`config.mk`:
```
export PLATFORM = ihp-sg13g2
export DESIGN_NAME = snake_dir_ctrl
export DESIGN_NICKNAME = d
export VERILOG_FILES = /design/src/rtl/snake_pkg.sv /design/src/rtl/snake_turn_fifo.sv /design/src/rtl/snake_dir_ctrl.sv
export SDC_FILE = /design/constraint.sdc
export NUM_CORES = 1
export LEC_CHECK = 0
export BUFFER_PORTS_ARGS = -buffer_cell sg13g2_buf_1
export CORE_AREA = 18 18 81 84
export CTS_CLUSTER_DIAMETER = 30
export CTS_CLUSTER_SIZE = 6
export DETAILED_ROUTE_END_ITERATION = 6
export DIE_AREA = 0 0 99 102
export PLACE_DENSITY = 0.69
export REMOVE_ABC_BUFFERS = 1
export SETUP_SLACK_MARGIN = 0.02
export SYNTH_ARGS = -nofsm -noshare
export SYNTH_HDL_FRONTEND = slang
export SYNTH_SLANG_ARGS = --single-unit
```
`constraint.sdc`:
```
create_clock -name sys_clk -period 1.2 [get_ports sys_clk]
set_input_delay 0.18 -clock sys_clk [delete_from_list [all_inputs] [get_ports sys_clk]]
set_output_delay 0.18 -clock sys_clk [all_outputs]
set_load 0.1 [all_outputs]
```
`src/rtl/snake_pkg.sv`:
```
// Shared types and helpers for the snake direction/run-state controller.
package snake_pkg;

    // Direction codes; the opposite direction is always code XOR 1
    typedef enum logic [1:0] {
        DIR_UP    = 2'd0,
        DIR_DOWN  = 2'd1,
        DIR_LEFT  = 2'd2,
        DIR_RIGHT = 2'd3
    } dir_t;

    // Controller run states, visible on the state output
    typedef enum logic [1:0] {
        ST_IDLE  = 2'd0,
        ST_RUN   = 2'd1,
        ST_PAUSE = 2'd2,
        ST_OVER  = 2'd3
    } state_t;

    // Result of arbitrating the direction key flags of one cycle
    typedef struct packed {
        logic valid;
        dir_t dir;
    } key_win_t;

    // 180-degree reversal of a direction
    function automatic dir_t opposite(input dir_t d);
        return dir_t'(d ^ 2'b01);
    endfunction

    // Fixed-priority pick among simultaneous presses: up > down > left > right
    function automatic key_win_t prio_encode(input logic up, input logic down,
                                             input logic left, input logic right);
        key_win_t w;
        w.valid = up | down | left | right;
        if (up)
            w.dir = DIR_UP;
        else if (down)
            w.dir = DIR_DOWN;
        else if (left)
            w.dir = DIR_LEFT;
        else
            w.dir = DIR_RIGHT;
        return w;
    endfunction

endpackage

```
`src/rtl/snake_turn_fifo.sv`:
```
// Two-entry turn buffer. Entry 0 is always the head; a simultaneous pop and
// push shifts the queue and appends in one cycle, so a full buffer can still
// accept a push when it is also being popped.
module snake_turn_fifo
    import snake_pkg::*;
(
    input  logic       clk_i,
    input  logic       rst_i,
    input  logic       push_i,
    input  logic       pop_i,
    input  logic       clr_i,
    input  dir_t       din_i,
    output dir_t       head_o,
    output dir_t       tail_o,
    output logic [1:0] count_o
);

    dir_t       ent0_q, ent0_d;
    dir_t       ent1_q, ent1_d;
    logic [1:0] count_q, count_d;
    logic       do_pop;
    logic       do_push;

    assign head_o  = ent0_q;
    assign tail_o  = (count_q == 2'd2) ? ent1_q : ent0_q;
    assign count_o = count_q;

    // Compute the shifted/appended queue contents and new fill level
    always_comb begin
        ent0_d  = ent0_q;
        ent1_d  = ent1_q;
        count_d = count_q;
        do_pop  = pop_i && (count_q != 2'd0);
        do_push = push_i && ((count_q != 2'd2) || do_pop);
        if (clr_i) begin
            count_d = 2'd0;
        end else if (do_pop && do_push) begin
            if (count_q == 2'd1) begin
                ent0_d = din_i;
            end else begin
                ent0_d = ent1_q;
                ent1_d = din_i;
            end
        end else if (do_pop) begin
            ent0_d  = ent1_q;
            count_d = count_q - 2'd1;
        end else if (do_push) begin
            if (count_q == 2'd0)
                ent0_d = din_i;
            else
                ent1_d = din_i;
            count_d = count_q + 2'd1;
        end
    end

    // Fill level register; only the count needs a defined reset value
    always_ff @(posedge clk_i) begin
        if (rst_i)
            count_q <= 2'd0;
        else
            count_q <= count_d;
    end

    // Entry storage; contents are meaningless while count says empty
    always_ff @(posedge clk_i) begin
        ent0_q <= ent0_d;
        ent1_q <= ent1_d;
    end

endmodule

```
`src/rtl/snake_dir_ctrl.sv`:
```
// Direction and run-state controller for the snake core: arbitrates key
// presses, rejects reversals, buffers up to two turns and gates step_en.
module snake_dir_ctrl
    import snake_pkg::*;
#(
    parameter logic [1:0] DIR_INIT = 2'd3,
    parameter int         QDEPTH   = 2
) (
    input  logic       sys_clk,
    input  logic       sys_rst,
    input  logic       key_up,
    input  logic       key_down,
    input  logic       key_left,
    input  logic       key_right,
    input  logic       key_pause,
    input  logic       move_tick,
    input  logic       game_over,
    output logic [1:0] dir,
    output logic       step_en,
    output logic [1:0] state,
    output logic [1:0] q_cnt,
    output logic       key_drop
);

    localparam logic [1:0] QFULL = 2'(QDEPTH);

    state_t   state_q, state_d;
    dir_t     dir_q, dir_d;
    logic     step_q, step_d;
    logic     drop_q, drop_d;
    key_win_t win;
    dir_t     ref_dir;
    dir_t     fifo_head;
    dir_t     fifo_tail;
    logic     fifo_push;
    logic     fifo_pop;
    logic     fifo_clr;

    assign dir      = dir_q;
    assign state    = state_q;
    assign step_en  = step_q;
    assign key_drop = drop_q;

    snake_turn_fifo u_fifo (
        .clk_i   (sys_clk),
        .rst_i   (sys_rst),
        .push_i  (fifo_push),
        .pop_i   (fifo_pop),
        .clr_i   (fifo_clr),
        .din_i   (win.dir),
        .head_o  (fifo_head),
        .tail_o  (fifo_tail),
        .count_o (q_cnt)
    );

    // Next-state logic: arbitration, reversal check, buffer control, outputs
    always_comb begin
        state_d   = state_q;
        dir_d     = dir_q;
        step_d    = 1'b0;
        drop_d    = 1'b0;
        fifo_push = 1'b0;
        fifo_pop  = 1'b0;
        fifo_clr  = 1'b0;
        win       = prio_encode(key_up, key_down, key_left, key_right);
        ref_dir   = (q_cnt != 2'd0) ? fifo_tail : dir_q;
        case (state_q)
            ST_IDLE: begin
                if (win.valid) begin
                    dir_d   = win.dir;
                    state_d = ST_RUN;
                end
            end
            ST_RUN: begin
                if (game_over) begin
                    state_d  = ST_OVER;
                    fifo_clr = 1'b1;
                end else if (key_pause) begin
                    state_d = ST_PAUSE;
                end else begin
                    if (move_tick) begin
                        step_d = 1'b1;
                        if (q_cnt != 2'd0) begin
                            fifo_pop = 1'b1;
                            dir_d    = fifo_head;
                        end
                    end
                    if (win.valid) begin
                        if ((win.dir == ref_dir) || (win.dir == opposite(ref_dir)))
                            drop_d = 1'b1;
                        else if ((q_cnt != QFULL) || fifo_pop)
                            fifo_push = 1'b1;
                        else
                            drop_d = 1'b1;
                    end
                end
            end
            ST_PAUSE: begin
                if (game_over) begin
                    state_d  = ST_OVER;
                    fifo_clr = 1'b1;
                end else if (key_pause) begin
                    state_d = ST_RUN;
                end
            end
            ST_OVER: begin
                if (key_pause && !game_over) begin
                    state_d = ST_IDLE;
                    dir_d   = dir_t'(DIR_INIT);
                end
            end
            default: begin
                state_d = ST_IDLE;
            end
        endcase
    end

    // State, committed direction and the registered one-cycle pulses
    always_ff @(posedge sys_clk) begin
        if (sys_rst) begin
            state_q <= ST_IDLE;
            dir_q   <= dir_t'(DIR_INIT);
            step_q  <= 1'b0;
            drop_q  <= 1'b0;
        end else begin
            state_q <= state_d;
            dir_q   <= dir_d;
            step_q  <= step_d;
            drop_q  <= drop_d;
        end
    end

endmodule

```
==> results.toml, run 1 <==
[worst_setup_path]
cp_cell_sequence = "mux2_1, or3_1, nand4_1, mux2_1, mux2_1"
timing.rr.end = "u_fifo.count_o[0]"
cp_common_cell = "mux2_1"
reg2reg_from = "u_fifo.count_o[1]"
r2r_setup_slack_ns = 0.09
cp_slowest_cell = "dfrbpq_1"
r2r_cells = 5
cp.arrival_ns = 1.17
crit_path_end_kind = "flop"
worst_ep_required_time_ns = 1.27
worst-setup-path-type = "flop to flop"
start_kind = "flop"
critPathMaxStageDelay_ns = 0.20
critPathMaxFanout = 3

[floorplanning]
num_rows = 17
start_util = 0.374
pin_count = 17
dieArea_um2 = 10100
num_tap_cells = 0
die_h_um = 102
die_w_um = 99
core_area_um2 = 4010

[placed_design]
gp_congestion = 0.471
port_buffers = 16
pre_cts_slack_ns = 0.00863
dpl_cell_area_um2 = 1740
place_hpwl_um = 2320

[power_and_ir_drop]
pwr-share-seq = 0.604
leakagePower_nw = 143
p_clk_frac = 0.131
p_sw_w = 0.000276
ir_drop_uv = 2550
powerDensity_nw_per_um2 = 578
sw_frac_of_total = 0.269
pwr-share-comb = 0.265
p_int_w = 0.000748

[worst_hold_path]
hold_end = "state[0]"
min_path_type = "input port to flop"
min_from = "sys_rst"
min_path_cells = 2

[timing]
max_freq_mhz = 903
fin_ws_ns = 0.0924
finalClockSkew_ns = 0.000437
period_minus_slack_ns = 1.11
setup_viol_count_final = 0
report.final.slew_viol_count = 0
worstMarginPinSlew_ns = 0.420
post-route-period-util = 0.923
hold_viol = 0
drv_fanout = 0
rsz0062_at_grt = "no"
relSlewSlack = 0.833

[cts]
cts_max_level = 1
clk_pin_slew_ns = 0.07
clk_latency_ns = 0.17
cts_tree = "built"
cts_hold_buf = 0
cts_buffers = 3
cts-root-buf = "buf_2"
cts_buffer_depth = 2
cts_sinks = 12

[synthesis]
synth-seq-cells = 12
synth_cells = 99
yosysSeqAreaShare = 0.392
yosys_warnings = 1
avgSynthCellArea_um2 = 15.1
yosysUniqueCellTypes = 29
synth_area_um2 = 1500

[global_routing]
metal4_usage = 0
antenna_found_initial = 0
grt_pass1_wl_um = 4710
grt_max_degree = 9
use_metal3 = 0.0595
grt_pass1_vias = 777
grtUsageTotal = 0.0424
grt_overflow = 0
grt.metal2_usage = 0.116
grt-busiest-layer = "Metal2"

[cells_and_area]
syn2layout_area_growth_pct = 18.3
antenna_cells = 0
stdcell_area_um2 = 1770
nets = 150
drive_gt1_frac = 0.108
multi_input_area_um2 = 826
finish.utilization = 0.442
register_area_um2 = 590
fillers = 262

[drt]
drt_first_iter_violations = 64
drc = 0
wire_per_inst_um = 20.3
viasPerCell = 5.76
postRouteAntennaNets = 0
num_vias = 800
drt-pass1-iter-count = 4
wl_um = 2820

[outcome]
outcome = "finished clean"

[flow_run]
drv_cap = 0
[power groups by stage]
stage / clock, W / sequential [W] / combinational [W]
after detailed placement: 0 / 0.000629 / 0.000270
after CTS: 0.000146 / 0.000618 / 0.000271
after floorplan: 0 / 0.000699 / 0.000133
after global placement: 0 / 0.000630 / 0.000265
final: 0.000134 / 0.000619 / 0.000271
after global routing: 0.000161 / 0.000621 / 0.000294
[cell families (layout without fill, tap and decap cells)]
family	count (synthesis)	count (layout)	share of synthesized area
XOR/XNOR	1	1	0.00969
flip-flops	12	12	0.392
AO/OA/AOI/OAI	17	17	0.113
AND/OR/NAND/NOR	54	54	0.344
multiplexers	7	7	0.0847
other	1	12	0.00484
buffers and inverters	7	36	0.0521
[critical path: cells and delay by family (launching register included)]
kind	cells	cell delay, ns
and+or+nand+nor	2	0.29
DFF	1	0.20
muxes	3	0.51
[worst max-delay path by stage]
stage	from	to	slack, ns	cells after the start
after floorplan	u_fifo.count_o[1]	u_fifo.count_o[0]	-0.21	5
after global placement	key_up	u_fifo.count_o[0]	0.02	6
after detailed placement	key_up	u_fifo.count_o[0]	0.009	6
after CTS	u_fifo.count_o[0]	u_fifo.count_o[0]	0.08	5
after global routing	u_fifo.head_o[1]	u_fifo.count_o[1]	0.02	5
final	u_fifo.count_o[1]	u_fifo.count_o[0]	0.09	5
[Yosys cell counts]
library cell  number  share of area
nand3b_1           2          0.017
nor2_1             7          0.034
inv_1              4          0.015
a21oi_1            5          0.030
or2_1              2          0.012
nor4_1             2          0.015
mux2_1             7          0.085
tiehi              1         0.0048
nand2_1            8          0.039
nor2b_1            2          0.012
dfrbpq_1          12           0.39
o21ai_1            8          0.048
nor2_2             1         0.0073
or2_2              2          0.015
nand2b_1           6          0.036
buf_2              1         0.0061
nand3_1            8          0.048
nor4_2             1          0.015
or3_1              2          0.017
a22oi_1            1         0.0072
buf_8              2          0.031
xor2_1             1         0.0097
a21o_1             2          0.017
and4_1             1         0.0097
a221oi_1           1         0.0097
nand4_1            4          0.029
and2_1             3          0.018
nor2b_2            1         0.0085
nor3_1             2          0.012
[placed cells by master (no fill, tap or decap), drive strengths merged, types with 5 or more instances in the layout]
cell type	n
a21oi	5
buf	32
dfrbpq	12
mux2	7
nand2	8
nand2b	6
nand3	8
nor2	8
o21ai	8
tiehi	12
[sequential cells by signal, indices dropped and copies added (netlist names)]
| name | flops |
|---|---|
| key_drop | 1 |
| step_en | 1 |
| u_fifo.count_o | 2 |
| dir | 2 |
| state | 2 |
| u_fifo.head_o | 2 |
| u_fifo.ent1_q | 2 |
[metal layers]
metal / wire length (µm) / vias to the layer above
Metal5: 0 / -
Metal4: 94 / 0
Metal3: 1140 / 21
Metal2: 1590 / 349
Metal1: - / 430
[through the flow]
| stage | cells | total power, W | setup TNS, ns | hold slack, ns |
|---|---|---|---|---|
| 2_1_floorplan | 107 | 0.000832 | -1.18 | 0.233 |
| 3_3_place_gp | 136 | 0.000895 | 0 | 0.307 |
| 4_1_cts | 139 | 0.00103 | 0 | 0.223 |
| 6_report | 139 | 0.00102 | 0 | 0.230 |
| 5_1_grt | 139 | 0.00108 | 0 | 0.230 |
| 3_5_place_dp | 136 | 0.000899 | 0 | 0.309 |
[layout make-up]
type,count,share of cell area
multi-input cells,79,0.466
flip-flops and latches,12,0.333
repair buffers,29,0.125
tie cells,12,0.0491
clock buffers,3,0.0154
inverters,4,0.0123
[what timing repair did]
action	in CTS	in global routing
endpoints found under the setup margin	0	2
gates resized for setup	0	1
setup buffers	0	0
Note: power is estimated with default switching activity, not from simulation.
==> run 2, diff against run 1 <==
- BUFFER_PORTS_ARGS: -buffer_cell sg13g2_buf_1 -> not set
- DONT_BUFFER_PORTS: not set -> 1
- PLACE_DENSITY: 0.69 -> 0.63
==> run 2 against run 1 <==
Effect of this change: via count is 3.3% lower; die area stayed put; sequential power is 1% higher.
==> results.toml, run 2 (same netlist as run 1, synthesis figures left out) <==
[global_routing]
grt_overflow = 0
grtUsageTotal = 0.0450
antenna_found_initial = 0
grt_max_degree = 8
grt_pass1_vias = 775
grt_pass1_wl_um = 4830

[worst_setup_path]
r2r_setup_slack_ns = 0.08
worst_ep_required_time_ns = 1.26
r2r_cells = 5
reg2reg_from = "u_fifo.count_o[1]"
critPathMaxFanout = 4
crit_family = "multiplexers"
start_kind = "flop"
timing.rr.end = "u_fifo.count_o[0]"
cp_slowest_cell = "dfrbpq_2"
critPathMaxStageDelay_ns = 0.21
cp_common_cell = "mux2_1"
worst-setup-path-type = "flop to flop"
cp_cell_sequence = "mux2_1, or3_1, nand4_1, mux2_1, mux2_1"
crit_path_end_kind = "flop"
path_buf_inv = 0
cp.arrival_ns = 1.18

[power_and_ir_drop]
p_int_w = 0.000745
leakagePower_nw = 149
sw_frac_of_total = 0.264
p_clk_frac = 0.131
fin_total_pwr_w = 0.00101
pwr-share-comb = 0.253
p_sw_w = 0.000268
pwr-share-seq = 0.616
ir_drop_uv = 2370
powerDensity_nw_per_um2 = 602

[cts]
cts_buffer_depth = 2
clk_pin_slew_ns = 0.07
cts-root-buf = "buf_2"
clk_latency_ns = 0.17
cts_max_level = 1
cts_hold_buf = 0
cts_sinks = 12
cts_tree = "built"
cts_buffers = 3

[outcome]
outcome = "finished clean"

[cells_and_area]
drive_gt1_frac = 0.145
fillers = 261
final_common_cell = "tiehi"
syn2layout_area_growth_pct = 12.3
layout_common_cells = "tiehi, buf_1, dfrbpq_1"
nets = 135
stdcell_area_um2 = 1680
antenna_cells = 0

[floorplanning]
dieArea_um2 = 10100
die_w_um = 99
num_rows = 17
num_tap_cells = 0
start_util = 0.374
die_h_um = 102
core_area_um2 = 4010
pin_count = 17

[timing]
max_freq_mhz = 891
report.final.slew_viol_count = 0
finalClockSkew_ns = 0.00447
tns_ns = 0
hold_viol = 0
setup_viol_count_final = 0
drv_fanout = 0
relSlewSlack = 0.799
rsz0062_at_grt = "no"
period_minus_slack_ns = 1.12
fin_ws_ns = 0.0782
worstMarginPinSlew_ns = 0.505
post-route-period-util = 0.935

[placed_design]
dpl_cell_area_um2 = 1620
gp_congestion = 0.444
place_hpwl_um = 2360
pre_cts_slack_ns = 0.0690
port_buffers = 0

[drt]
drc = 0
wl_um = 2970
metal2_length_um = 1550
viasPerCell = 6.24
drt-pass1-iter-count = 4
num_vias = 774
dr.max_layer_used = "Metal4"
drt_first_iter_violations = 102
dr_wl_metal4_um = 325
wire_per_inst_um = 24.0
dr_wl_metal3_um = 1100
postRouteAntennaNets = 0

[worst_hold_path]
min_path_cells = 1
min_path_type = "input port to flop"
hold_end = "state[0]"
min_from = "sys_rst"

[flow_run]
drv_cap = 0
[run 2: cell types whose count changed in the layout (fill, tap and decap cells not counted), sizes merged]
cell and delta:
buf -15
[run 2: cell type report]
class                      instances  area, µm²  area share
multi-input combinational         79        846       0.502
tie                               12       87.1      0.0517
sequential                        12        593       0.352
inverter                           4       21.8      0.0129
clock buffer                       3       27.2      0.0162
timing repair buffer              14        109      0.0647
[run 2: timing repair]
item                       in CTS  in global routing
setup endpoints to repair       0                  7
setup buffers                   0                  1
gates resized for setup         0                  6
[run 2: power groups by stage]
stage / registers (W) / clock network [W] / logic, W
after floorplan: 0.000699 / 0 / 0.000133
after global placement: 0.000632 / 0 / 0.000245
after detailed placement: 0.000635 / 0 / 0.000247
after CTS: 0.000623 / 0.000144 / 0.000250
after global routing: 0.000626 / 0.000161 / 0.000277
final: 0.000625 / 0.000132 / 0.000256
[run 2: worst max path at each step]
stage	startpoint	to	slack [ns]	cells after the start
3_5_place_dp	u_fifo.count_o[1]	u_fifo.head_o[1]	0.07	5
4_1_cts	u_fifo.count_o[1]	u_fifo.count_o[1]	0.04	5
6_report	u_fifo.count_o[1]	u_fifo.count_o[0]	0.08	5
2_1_floorplan	u_fifo.count_o[1]	u_fifo.count_o[0]	-0.21	5
5_1_grt	u_fifo.count_o[1]	u_fifo.count_o[1]	0.03	5
3_3_place_gp	u_fifo.count_o[1]	u_fifo.head_o[1]	0.08	5
[run 2: metal layers]
layer	GRT usage	up-vias
Metal1	-	401
Metal5	0	-
Metal2	0.119	342
Metal3	0.0613	31
Metal4	0.00611	0
[run 2: stage by stage]
step,hold slack (ns),util,instances
finish,0.0539,0.420,124
global route,0.0342,0.420,124
CTS,0.0459,0.412,123
detailed placement,0.242,0.405,120
global placement,0.238,0.405,120
floorplan,0.233,-,107
